==> src/rtl/wb_ctrl_pkg.sv <==
// Shared encodings and bus widths for the writeback/control stage.
// Holds ctrl-op, exception-code, exe-mode encodings, creg map and packed register layouts.
package wb_ctrl_pkg;

    localparam int WORD_ADDR_W = 30;
    localparam int WORD_DATA_W = 32;
    localparam int REG_ADDR_W  = 5;
    localparam int ISA_EXP_W   = 3;
    localparam int CTRL_OP_W   = 2;
    localparam int BYTE_OFS_W  = 2;

    typedef enum logic [CTRL_OP_W-1:0] {
        CTRL_OP_NOP  = 2'd0,
        CTRL_OP_WRCR = 2'd1,
        CTRL_OP_EXRT = 2'd2
    } ctrl_op_e;

    typedef enum logic [ISA_EXP_W-1:0] {
        EXP_NO_EXP     = 3'd0,
        EXP_EXT_INT    = 3'd1,
        EXP_UNDEF_INSN = 3'd2,
        EXP_OVERFLOW   = 3'd3,
        EXP_MISS_ALIGN = 3'd4,
        EXP_TRAP       = 3'd5,
        EXP_PRV_VIO    = 3'd6
    } isa_exp_e;

    localparam logic EXE_MODE_USER   = 1'b0;
    localparam logic EXE_MODE_KERNEL = 1'b1;

    localparam logic [REG_ADDR_W-1:0] CREG_STATUS     = 5'd0;
    localparam logic [REG_ADDR_W-1:0] CREG_PRE_STATUS = 5'd1;
    localparam logic [REG_ADDR_W-1:0] CREG_EPC        = 5'd2;
    localparam logic [REG_ADDR_W-1:0] CREG_EXP_VECTOR = 5'd3;
    localparam logic [REG_ADDR_W-1:0] CREG_CAUSE      = 5'd4;
    localparam logic [REG_ADDR_W-1:0] CREG_INT_MASK   = 5'd5;
    localparam logic [REG_ADDR_W-1:0] CREG_IRQ        = 5'd6;

    typedef struct packed {
        logic int_en;
        logic exe_mode;
    } status_t;

    typedef struct packed {
        logic                 br_flag;
        logic [ISA_EXP_W-1:0] exp_code;
    } cause_t;

    // A trapped delay-slot instruction resumes at its branch so the branch re-executes.
    function automatic logic [WORD_ADDR_W-1:0] epc_of(input logic [WORD_ADDR_W-1:0] pc,
                                                      input logic br_flag);
        return br_flag ? pc - WORD_ADDR_W'(1) : pc;
    endfunction

endpackage

==> src/rtl/wb_ctrl_irq_sync.sv <==
// Purpose: multi-flop synchronizer for the asynchronous interrupt request lines.
// Latency: SYNC_STG core cycles from irq edge to irq_sync.
// Backpressure: none; free-running every cycle.
module wb_ctrl_irq_sync #(
    parameter int IRQ_CH   = 8,
    parameter int SYNC_STG = 2
) (
    input  logic              clk,
    input  logic              reset_,
    input  logic [IRQ_CH-1:0] irq,
    output logic [IRQ_CH-1:0] irq_sync
);

    logic [IRQ_CH-1:0] stg [SYNC_STG];

    always_ff @(posedge clk or negedge reset_) begin
        if (!reset_) begin
            for (int i = 0; i < SYNC_STG; i++) stg[i] <= '0;
        end else begin
            stg[0] <= irq;
            for (int i = 1; i < SYNC_STG; i++) stg[i] <= stg[i-1];
        end
    end

    assign irq_sync = stg[SYNC_STG-1];

endmodule

==> src/rtl/wb_ctrl.sv <==
// Purpose: writeback/control stage - GPR writeback, control registers, precise traps, pipeline redirect.
// Latency: writeback, flush and new_pc are combinational on MEM/WB fields; creg state updates at the next edge.
// Backpressure: if_busy|mem_busy freezes the stage - no writeback, no creg update, no flush.
module wb_ctrl
    import wb_ctrl_pkg::*;
#(
    parameter int IRQ_CH   = 8,
    parameter int SYNC_STG = 2
) (
    input  logic                   clk,
    input  logic                   reset_,
    input  logic [WORD_ADDR_W-1:0] mem_pc,
    input  logic                   mem_en,
    input  logic                   mem_br_flag,
    input  logic [CTRL_OP_W-1:0]   mem_ctrl_op,
    input  logic [REG_ADDR_W-1:0]  mem_dst_addr,
    input  logic                   mem_gpr_we_,
    input  logic [ISA_EXP_W-1:0]   mem_exp_code,
    input  logic [WORD_DATA_W-1:0] mem_out,
    input  logic                   if_busy,
    input  logic                   mem_busy,
    input  logic                   ld_hazard,
    input  logic [IRQ_CH-1:0]      irq,
    input  logic [REG_ADDR_W-1:0]  creg_rd_addr,
    output logic [WORD_DATA_W-1:0] creg_rd_data,
    output logic                   gpr_we_,
    output logic [REG_ADDR_W-1:0]  gpr_wr_addr,
    output logic [WORD_DATA_W-1:0] gpr_wr_data,
    output logic                   exe_mode,
    output logic                   int_en,
    output logic                   if_stall,
    output logic                   id_stall,
    output logic                   ex_stall,
    output logic                   mem_stall,
    output logic                   if_flush,
    output logic                   id_flush,
    output logic                   ex_flush,
    output logic                   mem_flush,
    output logic [WORD_ADDR_W-1:0] new_pc
);

    status_t                cur_st;
    status_t                pre_st;
    logic [WORD_ADDR_W-1:0] epc;
    logic [WORD_ADDR_W-1:0] exp_vector;
    cause_t                 cause;
    logic [IRQ_CH-1:0]      int_mask;
    logic [IRQ_CH-1:0]      irq_sync;

    logic                   stall;
    logic                   irq_det;
    logic [ISA_EXP_W-1:0]   eff_code;
    logic                   exp_take;
    logic                   exrt_take;
    logic                   wrcr_take;

    wb_ctrl_irq_sync #(
        .IRQ_CH   (IRQ_CH),
        .SYNC_STG (SYNC_STG)
    ) u_irq_sync (
        .clk      (clk),
        .reset_   (reset_),
        .irq      (irq),
        .irq_sync (irq_sync)
    );

    assign stall   = if_busy | mem_busy;
    assign irq_det = cur_st.int_en & (|(irq_sync & ~int_mask));

    // Bubbles never trap; a pending interrupt rides on the next valid instruction.
    always_comb begin
        eff_code = EXP_NO_EXP;
        if (mem_en) begin
            if (mem_exp_code != EXP_NO_EXP) eff_code = mem_exp_code;
            else if (irq_det)               eff_code = EXP_EXT_INT;
        end
    end

    assign exp_take  = mem_en & ~stall & (eff_code != EXP_NO_EXP);
    assign exrt_take = mem_en & ~stall & (eff_code == EXP_NO_EXP) & (mem_ctrl_op == CTRL_OP_EXRT);
    assign wrcr_take = mem_en & ~stall & (eff_code == EXP_NO_EXP) & (mem_ctrl_op == CTRL_OP_WRCR);

    always_ff @(posedge clk or negedge reset_) begin
        if (!reset_) begin
            cur_st     <= '{int_en: 1'b0, exe_mode: EXE_MODE_KERNEL};
            pre_st     <= '{int_en: 1'b0, exe_mode: EXE_MODE_KERNEL};
            epc        <= '0;
            exp_vector <= '0;
            cause      <= '0;
            int_mask   <= '1;
        end else if (exp_take) begin
            pre_st <= cur_st;
            cur_st <= '{int_en: 1'b0, exe_mode: EXE_MODE_KERNEL};
            epc    <= epc_of(mem_pc, mem_br_flag);
            cause  <= '{br_flag: mem_br_flag, exp_code: eff_code};
        end else if (exrt_take) begin
            cur_st <= pre_st;
        end else if (wrcr_take) begin
            case (mem_dst_addr)
                CREG_STATUS:     cur_st     <= status_t'(mem_out[1:0]);
                CREG_PRE_STATUS: pre_st     <= status_t'(mem_out[1:0]);
                CREG_EPC:        epc        <= mem_out[WORD_DATA_W-1:BYTE_OFS_W];
                CREG_EXP_VECTOR: exp_vector <= mem_out[WORD_DATA_W-1:BYTE_OFS_W];
                CREG_CAUSE:      cause      <= cause_t'(mem_out[ISA_EXP_W:0]);
                CREG_INT_MASK:   int_mask   <= mem_out[IRQ_CH-1:0];
                default:         ;
            endcase
        end
    end

    always_comb begin
        creg_rd_data = '0;
        case (creg_rd_addr)
            CREG_STATUS:     creg_rd_data = WORD_DATA_W'(cur_st);
            CREG_PRE_STATUS: creg_rd_data = WORD_DATA_W'(pre_st);
            CREG_EPC:        creg_rd_data = {epc, {BYTE_OFS_W{1'b0}}};
            CREG_EXP_VECTOR: creg_rd_data = {exp_vector, {BYTE_OFS_W{1'b0}}};
            CREG_CAUSE:      creg_rd_data = WORD_DATA_W'(cause);
            CREG_INT_MASK:   creg_rd_data = WORD_DATA_W'(int_mask);
            CREG_IRQ:        creg_rd_data = WORD_DATA_W'(irq_sync);
            default:         creg_rd_data = '0;
        endcase
    end

    always_comb begin
        gpr_we_     = ~(mem_en & ~mem_gpr_we_ & (eff_code == EXP_NO_EXP)) | stall;
        gpr_wr_addr = mem_dst_addr;
        gpr_wr_data = mem_out;
        exe_mode    = cur_st.exe_mode;
        int_en      = cur_st.int_en;
        if_stall    = stall | ld_hazard;
        id_stall    = stall;
        ex_stall    = stall;
        mem_stall   = stall;
        if_flush    = exp_take | exrt_take;
        id_flush    = exp_take | exrt_take;
        ex_flush    = exp_take | exrt_take;
        mem_flush   = exp_take | exrt_take;
        new_pc      = '0;
        if (exp_take)       new_pc = exp_vector;
        else if (exrt_take) new_pc = epc;
    end

endmodule

==> config.mk <==
export PLATFORM = asap7
export DESIGN_NAME = wb_ctrl
export DESIGN_NICKNAME = d
export VERILOG_FILES = /design/src/rtl/wb_ctrl_pkg.sv /design/src/rtl/wb_ctrl_irq_sync.sv /design/src/rtl/wb_ctrl.sv
export SDC_FILE = /design/constraint.sdc
export NUM_CORES = 1
export LEC_CHECK = 0
export BUFFER_PORTS_ARGS = -buffer_cell BUFx2_ASAP7_75t_R
export CORE_ASPECT_RATIO = 0.5
export CORE_MARGIN = 1.5
export CORE_UTILIZATION = 31
export CORNER = TC
export DETAILED_ROUTE_END_ITERATION = 10
export PLACE_DENSITY_LB_ADDON = 0.05
export SLEW_MARGIN = 25
export SYNTH_ARGS = -nofsm -noshare
export SYNTH_HDL_FRONTEND = slang
export SYNTH_SLANG_ARGS = --single-unit
==> constraint.sdc <==
# times in ps, capacitances in fF
create_clock -name clk -period 480 [get_ports clk]
set_input_delay 72 -clock clk [delete_from_list [all_inputs] [get_ports clk]]
set_output_delay 72 -clock clk [all_outputs]
set_load 3 [all_outputs]
Word level (Yosys, flattened, before mapping) --
Index checks and enable logic that the tools add are counted.
Word-level totals: output and inout bits 110, logic and storage cells 86, bits in registers 92
Cells by class: reductions and logical operators 18, equal/unequal tests 14, $add $sub $neg 1, mux-type cells 23, bitwise logic cells 19
Operator list (count):
- $pmux 32 s7 | 1
- $mux 30 | 7
- $sub 30x1->30 const B | 1
- $eq 5x3->1 const B | 5
- $eq 5x2->1 const B | 4
- $mux 2 | 8
- $mux 4 | 4
- $reduce_bool 3->1 | 4
- $eq 5x1->1 const B | 2
- $logic_not 5->1 | 2
- $reduce_and 3->1 | 3
- $and 1x1->1 | 8
- $and 8x8->8 | 1
- $not 8->8 | 1
- $reduce_and 4->1 | 2
- $reduce_bool 2->1 | 4
- $reduce_or 8->1 | 1
- $mux 3 | 2
- $not 1->1 | 5
- $or 1x1->1 | 4
- $logic_not 3->1 | 1
- $eq 2x1->1 const B | 1
- $eq 2x2->1 const B | 1
- $ne 2x2->1 const B | 1
- 2 further kinds | 2

Longest topological paths before layout --
Gate-level depths: netlist of run 1.
depth after elaboration 13, mapped depth 10

By module --
Synthesis of run 1 repeated with hierarchy kept, for this count alone.
Second synthesis, totals: cells, all modules 651, area, all modules 90.323 um^2
Modules (own cells, without submodules):
- wb_ctrl | times used 1, area each 82.464 um^2, cells each 610, sequential area each 28.810 um^2
- wb_ctrl_irq_sync | times used 1, area each 7.859 um^2, cells each 41, sequential area each 6.065 um^2

Worst setup path before layout of run 1 --
Ideal clock, no wire load.
path kind register to output, from register int_mask[5], to output new_pc[0], path slack 103.0 ps, data required time 408.0 ps, stages on the path, launching flop included 9, data arrival time 305.0 ps, path through DFFASRHQNx1 AOI22x1 AND4x1 BUFx2 NOR3x1 OR4x1 BUFx2 BUFx2 OAI22x1
Between the ends: word-level cells in the longest chain between the ends 12
Ends and longest elaborated chain:
- from (decl) | line wb_ctrl.sv:47 | logic [IRQ_CH-1:0] int_mask;
- from (signal assigned) | line wb_ctrl.sv:105 | CREG_INT_MASK: int_mask <= mem_out[IRQ_CH-1:0];
- $not 8->8 * | line wb_ctrl.sv:68 | assign irq_det = cur_st.int_en & (|(irq_sync & ~int_mask));
- $and 8x8->8 * | line wb_ctrl.sv:68
- $reduce_or 8->1 * | line wb_ctrl.sv:68
- $and 1x1->1 * | line wb_ctrl.sv:68
- $mux 1 * | line wb_ctrl.sv:75 | else if (irq_det) eff_code = EXP_EXT_INT;
- $mux 3 * | line wb_ctrl.sv:74 | if (mem_exp_code != EXP_NO_EXP) eff_code = mem_exp_code;
- $mux 3 * | line wb_ctrl.sv:73 | if (mem_en) begin
- $logic_not 3->1 | line wb_ctrl.sv:80 | assign exrt_take = mem_en & ~stall & (eff_code == EXP_NO_EXP) & (mem_ctrl_op == CTRL_OP_EXRT);
- $and 1x1->1 (2 in a row) | line wb_ctrl.sv:80
- $mux 30 | line wb_ctrl.sv:141 | else if (exrt_take) new_pc = epc;
- $mux 30 * | line wb_ctrl.sv:140 | if (exp_take) new_pc = exp_vector;
- to (decl) | line wb_ctrl.sv:39 | output logic [WORD_ADDR_W-1:0] new_pc
Mark *: on every way between the ends. The rest lies on a longest branch, timed or not.

Worst setup path after layout of run 1 --
from register int_mask[6], to output new_pc[3]
The elaborated chain is that of the path after synthesis.

==> results of run 1 <==
## flip-flops by register name, summed over array words and instances, names as in the netlist
name / cells
cause: 4
epc: 30
exe_mode: 1
exp_vector: 30
int_en: 1
int_mask: 8
pre_st: 2
u_irq_sync.irq_sync: 8
u_irq_sync.stg: 8
## synth_stat cells
master and number:
XNOR2x2 9, NOR2x1 21, AND2x2 5, OR3x1 32
INVx1 58, AOI22x1 9, AO221x1 3, OA211x2 18
AND3x1 9, OA21x2 43, OA222x2 4, OAI22x1 59
BUFx2 82, AO22x1 1, NAND2x1 59, NOR3x1 3
DFFASRHQNx1 92, AOI21x1 21, XOR2x2 11, AO32x1 7
NAND3x1 1, OA31x2 8, OR5x1 3, AOI221x1 1
BUFx3 1, OR4x1 14, OR2x2 8, AO21x1 17
TIEHIx1 1, AND4x1 4, OAI21x1 14
## through the flow
stage            util  instance area (µm²)  setup slack [ps]  power (mW)  std cells
2_1_floorplan       -                91.27             103.0      0.3299        709
6_report       0.3871                106.6             23.06      0.5297        949
3_3_place_gp   0.3780                104.0             60.13      0.3745        930
3_5_place_dp   0.3780                104.0             55.10      0.3744        930
4_1_cts        0.3858                106.2             8.153      0.5342        945
5_1_grt        0.3871                106.6             1.143      0.5496        949
## power by group through the flow
stage | Sequential [mW] | Clock (mW) | Combinational, mW
floorplan | 0.245 | 0 | 0.0846
global placement | 0.251 | 0 | 0.124
detailed placement | 0.250 | 0 | 0.124
CTS | 0.246 | 0.164 | 0.124
global route | 0.247 | 0.172 | 0.130
finish | 0.246 | 0.161 | 0.123
## worst paths after layout
kind                                         start                      to  slack (ps)  cells after the start
worst max-delay path                   int_mask[6]               new_pc[3]          23                      7
worst min-delay path                        irq[7]      u_irq_sync.stg[15]          14                      1
worst max register to register         int_mask[6]                 epc[23]          87                      7
worst min register to register  u_irq_sync.stg[13]  u_irq_sync.irq_sync[5]          44                      1
max in group asynchronous                   reset_             int_mask[7]         331                      2
min in group asynchronous                   reset_           exp_vector[4]          28                      1
## repair_timing
action | CTS | global route
resized for setup | 0 | 2
setup endpoints to repair | 0 | 17
setup buffers | 0 | 4
## area by class of cell
class / instances / area share
Timing Repair Buffer: 222 / 0.1567
Clock inverter: 4 / 0.002737
Tie cell: 92 / 0.03777
Clock buffer: 11 / 0.01738
Sequential cell: 92 / 0.3273
Inverter: 58 / 0.02381
Tap cell: 86 / 0.02354
Multi-Input combinational cell: 384 / 0.4108
## cells by family (layout without fill, tap and decap cells)
| group | after synthesis | after routing | share of synthesized area |
|---|---|---|---|
| AOI/OAI and AO/OA | 205 | 205 | 0.2980 |
| and+or+nand+nor | 159 | 159 | 0.1667 |
| buffers and inverters | 141 | 295 | 0.09855 |
| DFF | 92 | 92 | 0.3995 |
| xor gates and xnor gates | 20 | 20 | 0.03675 |
| other | 1 | 92 | 0.0005011 |
## metal layers
layer  vias up  routed length (µm)  part of all wire
M1        2528                   -                 -
M2        3934                1027              0.40
M3         410                1193              0.47
M4         179                 154             0.060
M5           0                 183             0.072
M6           0                   0                 0
M7           -                   0                 0
==> results.ini, run 1 <==
[synth]
synth_top_area_cell = DFFASRHQNx1
ys_top_cells_by_area = DFFASRHQNx1, OAI22x1, BUFx2
yosys_warnings = 1
synth_seq_cells = 92
netlist_area_um2 = 87.29
synthCells = 618
syn_area_per_cell_um2 = 0.1412
synth-seq-area-share = 0.3995
synth_top_area_frac = 0.3995
synth_cell_types = 31

[floorplan]
start_util = 0.3172
core_area_um2 = 275.2
dieHeight_um = 14.87
rows = 43
dieArea_um2 = 397.4
die_w_um = 26.73
io_pins = 203

[critical_path]
crit_chain = AOI22x1, AND4x1, NOR3x1, OR4x1, BUFx4f, OAI22x1, BUFx2
path_buf_inv = 2
worstPathRequired_ps = 408
cp_top_family = simple AND/OR/NAND/NOR gates
end_kind = output pin
worstPathMaxFanout = 19
cpMaxStageDelayCell = DFFASRHQNx1
path_class = reg2out
worst_ep_arrival_time_ps = 385
cpPeakStageDelay_ps = 74
start_kind = register

[detailed_routing]
first_pass_iters = 4
vias_per_cell = 7.430
drc = 0
wl_per_cell_um = 2.695
ant_nets = 0
drtIter0Drc = 116
routed_wl_um = 2558
vias = 7051

[global_routing]
grt_pass1_wl_um = 3800
use_m2 = 0.1720
grt_max_degree = 51
grt_pass1_vias = 6554
gr-usage-m3 = 0.1469
gr-total-overflow = 0
gr-usage-m4 = 0.02254
grt_usage = 0.07734
grt.busiest_layer = M2

[clock_tree]
clockBufferDepth = 2
clock_sinks = 92
cts_inserted_buffers = 9
clk_latency_ps = 58
clk_pin_slew_ps = 19
htree_levels = 3
hold_buffers = 0
cts_tree = done
cts_root_buf = BUFx8

[placed_design]
numPortBuffers = 202
place.gp.congestion = 0.5570
hpwl_um = 1958

[layout]
multiInputGateArea_um2 = 43.77
nets = 952
synthToLayoutAreaGrowth_pct = 22.07
drive_gt1_frac = 0.3975
final_cell_mix = BUFx2, DFFASRHQNx1, TIEHIx1
final_common_cell = BUFx2
antenna_cells = 0
seq_area_um2 = 34.88
num-fill-cells = 1434

[flow_run]
drv_cap = 0

[power]
ir_drop_v = 0.001731
powerDensity_nw_per_um2 = 4972
power_frac_clock = 0.304
pwr-share-seq = 0.464
swShare = 0.3318
total_leakage_power_nw = 85.61
switchingPower_mw = 0.1757
pwr-share-comb = 0.233
internal-power_mw = 0.3539

[sta]
fin_crit_sh = 0.9520
rsz0062_at_grt = false
fmax_mhz = 2188
finalMaxSlewViolations = 0
hold_violations = 0
timing.hold.ws_ps = 13.90
finClkSkew_ps = 3.492
worst_pin_slew_ps = 154.3
slew_headroom = 0.5179
setup_violations = 0
period_needed_ps = 456.9
tns_ps = 0

[hold_path]
hp-class = in2reg

[status]
status = finished, final reports clean

Note: power is estimated with default switching activity, not from simulation.
==> run 2: changes to the inputs <==
Settings changed: CORE_UTILIZATION 31 to 45.
==> run 2 against run 1 <==
  * First-iteration DRC count grew 34%
  * Non-clock buffer count grew 10
  * Critical path depth is the same
  * Combinational power is essentially flat
  * Setup slack lost 2.3 ps
  * Sequential power is essentially flat
  * Total power shrank 7.4%
  * Register-to-register slack lost 17 ps
  * Worst hold slack gained 5.7 ps
  * Critical endpoint is now new_pc[16]
  * Largest cell class unchanged
  * Largest power group unchanged
  * Highest routed layer unchanged
==> results.ini, run 2 (synthesized netlist as in run 1, its figures left out) <==
[floorplan]
die_w_um = 22.70
core_area_um2 = 191.1
rows = 36
io_pins = 203
dieArea_um2 = 291.6
start_util = 0.4569
dieHeight_um = 12.85

[clock_tree]
cts_root_buf = BUFx4
clock_sinks = 92
cts_tree = done
cts_inserted_buffers = 9
clockBufferDepth = 2
clk_pin_slew_ps = 27
htree_levels = 3
clk_latency_ps = 66

[sta]
hold_violations = 0
fin_crit_sh = 0.9567
rsz0062_at_grt = false
timing.hold.ws_ps = 19.64
finClkSkew_ps = 4.383
worst_pin_slew_ps = 156.4
fmax_mhz = 2178
tns_ps = 0
period_needed_ps = 459.2
setup_violations = 0
finalMaxSlewViolations = 0
setup_slack_ps = 20.77
slew_headroom = 0.5112

[placed_design]
place.gp.congestion = 0.5587
hpwl_um = 1784
pre_cts_ws_ps = 61.40
numPortBuffers = 202

[power]
total_leakage_power_nw = 86.21
powerDensity_nw_per_um2 = 4593
ir_drop_v = 0.001440

[detailed_routing]
wl_per_cell_um = 2.451
route.m4.wl_um = 229
drtIter0Drc = 155
first_pass_iters = 4
drc = 0
vias = 7118
vias_per_cell = 7.540
m2Wirelength_um = 905
ant_nets = 0
route.m3.wl_um = 1033
routed_wl_um = 2314

[layout]
top_regs = epc: 30 flops, exp_vector: 30 flops
final_common_cell = BUFx2
multiInputGateArea_um2 = 43.94
seq_area_um2 = 34.88
drive_gt1_frac = 0.4060
nets = 962
antenna_cells = 0
fin_util = 0.5589
final_cell_mix = BUFx2, DFFASRHQNx1, TIEHIx1
synthToLayoutAreaGrowth_pct = 22.33
num-fill-cells = 1091

[critical_path]
worstPathRequired_ps = 408
start_kind = register
worstPathMaxFanout = 17
path_class = reg2out
worst_ep_arrival_time_ps = 387
end_kind = output pin

[flow_run]
drv_cap = 0

[global_routing]
gr-total-overflow = 0
grt_pass1_wl_um = 3482
grt_max_degree = 62
grt_usage = 0.09444
grt_pass1_vias = 6442

[status]
status = finished, final reports clean

[hold_path]
hp-class = in2reg

run 2: cell type report:
class,count,share of cell area
Tie cell,92,0.03768
Multi-Input combinational cell,384,0.4115
Tap cell,72,0.01966
Inverter,58,0.02376
Clock buffer,12,0.01161
Sequential cell,92,0.3266
Clock inverter,2,0.001365
Timing Repair Buffer,232,0.1678
run 2: path summary, 6_finish.rpt:
kind                                    start                endpoint  slack, ps  depth (start not counted)
max                               int_mask[4]              new_pc[16]         21                          7
min                                    irq[3]      u_irq_sync.stg[11]         20                          2
max reg2reg                       int_mask[4]                 epc[12]         70                          7
min reg2reg                u_irq_sync.stg[13]  u_irq_sync.irq_sync[5]         44                          1
max in group asynchronous              reset_                cause[2]        362                          4
min in group asynchronous              reset_          exp_vector[28]         23                          3
run 2: layer usage:
| metal | GRT usage | vias up | share of wire |
|---|---|---|---|
| M4 | 0.03288 | 162 | 0.099 |
| M3 | 0.1755 | 472 | 0.45 |
| M1 | - | 2547 | - |
| M6 | 0 | 0 | 0 |
| M2 | 0.2228 | 3937 | 0.39 |
| M7 | 0 | - | 0 |
| M5 | 0.03340 | 0 | 0.062 |
run 2: metrics by stage:
stage / instance area (µm²) / power, mW / instances
floorplan: 91.27 / 0.3299 / 709
global placement: 103.3 / 0.3722 / 912
detailed placement: 103.3 / 0.3724 / 912
CTS: 104.7 / 0.4890 / 926
global route: 106.8 / 0.5076 / 944
finish: 106.8 / 0.4904 / 944
run 2: critical path: stages (launching register included):
cell	delay, ps
DFFASRHQNx1	76
AOI22x1	22
AND4x2	50
NOR3x2	26
OR4x1	44
BUFx5	42
OAI22x1	21
BUFx2	28
run 2: report_power, final:
| part | leakage (nW) | internal [mW] | switching (mW) |
|---|---|---|---|
| clock network | 1.60 | 0.0466 | 0.0738 |
| registers | 17.8 | 0.219 | 0.0259 |
| logic | 66.8 | 0.0583 | 0.0669 |
| total | 86.2 | 0.324 | 0.167 |
run 2: what timing repair did:
action                                  4_1_cts  5_1_grt
endpoints found under the setup margin       30       29
setup buffers                                 0        6
endpoints found under the hold margin         0        9
hold buffers                                  0       10
resized for setup                             1        6
gates cloned                                  0        0
pin swaps                                     0        2
==> run 3: changes to the inputs <==
Clock period 480 ps to 394 ps, I/O delays scaled along.
==> run 3 against run 2 <==
  * The flow now finishes with violations (negative setup slack)
  * Cell count grew 2.4%
  * Core utilization rose by 1.4 points
  * Design area is 2.4% higher
  * Via count increased by 1.2%
  * Flip-flop and latch count is the same
  * Sequential power grew 22%
  * Global-route usage is 0.43 points higher
  * Die area unchanged
  * Critical path depth grew 1
  * Combinational power grew 24%
  * Setup slack got worse by 54 ps
  * Register-to-register slack worse by 32 ps
  * Largest cell class unchanged
==> results.ini, run 3 (synthesized netlist as in run 1, its figures left out) <==
[flow_run]
drv_cap = 0

[floorplan]
io_pins = 203
start_util = 0.4569
die_w_um = 22.70
dieArea_um2 = 291.6
core_area_um2 = 191.1
dieHeight_um = 12.85
rows = 36

[hold_path]
whs_path_depth = 2
hp-class = in2reg

[global_routing]
gr-total-overflow = 0
grt_pass1_vias = 6700
grt_pass1_wl_um = 3633
grt_max_degree = 48
grt_usage = 0.09869

[detailed_routing]
vias = 7206
drc = 0
drtIter0Drc = 124
vias_per_cell = 7.452
ant_nets = 0
routed_wl_um = 2418
wl_per_cell_um = 2.501
first_pass_iters = 4

[sta]
rsz0062_at_grt = true
finalMaxSlewViolations = 0
slew_headroom = 0.4450
hold_violations = 0
timing.hold.ws_ps = 7.169
fmax_mhz = 2342
period_needed_ps = 427.1
setup_violations = 30
finClkSkew_ps = 4.644
setup_slack_ps = -33.06
fin_crit_sh = 1.084
worst_pin_slew_ps = 177.6

[layout]
drive_gt1_frac = 0.4212
nets = 983
antenna_cells = 0
final_cell_mix = BUFx2, DFFASRHQNx1, TIEHIx1
num-fill-cells = 1052
synthToLayoutAreaGrowth_pct = 25.29
top_regs = epc: 30 flops, exp_vector: 30 flops
finish.instance_area_um2 = 109.4
final_common_cell = BUFx2

[clock_tree]
cts_root_buf = BUFx4
htree_levels = 3
clockBufferDepth = 2
clk_pin_slew_ps = 27
cts_tree = done
cts_inserted_buffers = 9
clock_sinks = 92
clk_latency_ps = 66

[critical_path]
reg2reg_depth = 8
cpMaxStageDelayCell = DFFASRHQNx1
path_class = reg2out
cpPeakStageDelay_ps = 76
end_kind = output pin
worst_ep_arrival_time_ps = 368
rr_startpoint = int_mask[0]
worstPathMaxFanout = 8
startpoint = int_mask[0]
endpoint = new_pc[18]
rrSetupSlack_ps = 38
worstPathRequired_ps = 335
timing.rr.end = epc[26]
crit_chain = AOI22x1, AND4x2, NOR3x1, OR4x2, BUFx6f, BUFx12f, OAI22x1, BUFx3
start_kind = register

[power]
ir_drop_v = 0.001996
powerDensity_nw_per_um2 = 5630
total_leakage_power_nw = 93.11
total_power_mw = 0.6157

[placed_design]
hpwl_um = 1826
numPortBuffers = 202
placed_area_um2 = 104.7
place.gp.congestion = 0.5624
pre_cts_ws_ps = 10.40

[status]
violations = negative setup slack
status = finished, violations left

run 3: stage by stage:
step,cells,util,setup TNS (ps)
after floorplan,709,-,0
after global placement,925,0.5480,0
after detailed placement,925,0.5480,0
after CTS,956,0.5645,-938.9
after global routing,967,0.5724,-1376
final,967,0.5724,-870.9
run 3: layout make-up:
type,count,area (µm²),area share
multi-input combinational,384,43.80,0.4005
sequential,92,34.88,0.3189
timing repair buffer,253,20.35,0.1861
tie,92,4.024,0.03679
inverter,58,2.537,0.02320
tap,72,2.100,0.01920
clock buffer,13,1.443,0.01320
clock inverter,3,0.2333,0.002133
run 3: per-layer routing:
metal  global-route usage  wire length [µm]  up-vias
M7                      0                 0        -
M6                      0                 0        0
M5                0.03411               149        0
M4                0.03474               243      167
M3                 0.1894              1114      507
M2                 0.2265               910     3941
M1                      -                 -     2591
run 3: what timing repair did:
item,CTS,global route
pin swaps,13,5
setup buffers,7,6
endpoints found under the hold margin,8,4
resized for setup,16,24
endpoints found under the setup margin,30,30
hold buffers,8,3
cloned,0,2
run 3: how the worst min path moves through the flow:
stage	start	to	slack, ps
6_report	irq[1]	u_irq_sync.stg[9]	7
5_1_grt	irq[1]	u_irq_sync.stg[9]	0.0005
4_1_cts	irq[1]	u_irq_sync.stg[9]	4
3_5_place_dp	u_irq_sync.stg[11]	u_irq_sync.irq_sync[3]	47
3_3_place_gp	u_irq_sync.stg[10]	u_irq_sync.irq_sync[2]	47
2_1_floorplan	reset_	exe_mode	32
run 3: critical path, delay by kind of cell (launching register included):
kind	cells	cell delay [ps]
AO/OA/AOI/OAI	2	35
buffers and inverters	3	69
AND/OR/NAND/NOR	3	113
flip-flops	1	76
run 3: report_power, final:
group / switching, mW / total, mW / internal (mW)
clock network: 0.0939 / 0.162 / 0.0685
registers: 0.0319 / 0.298 / 0.266
logic: 0.0822 / 0.155 / 0.0727
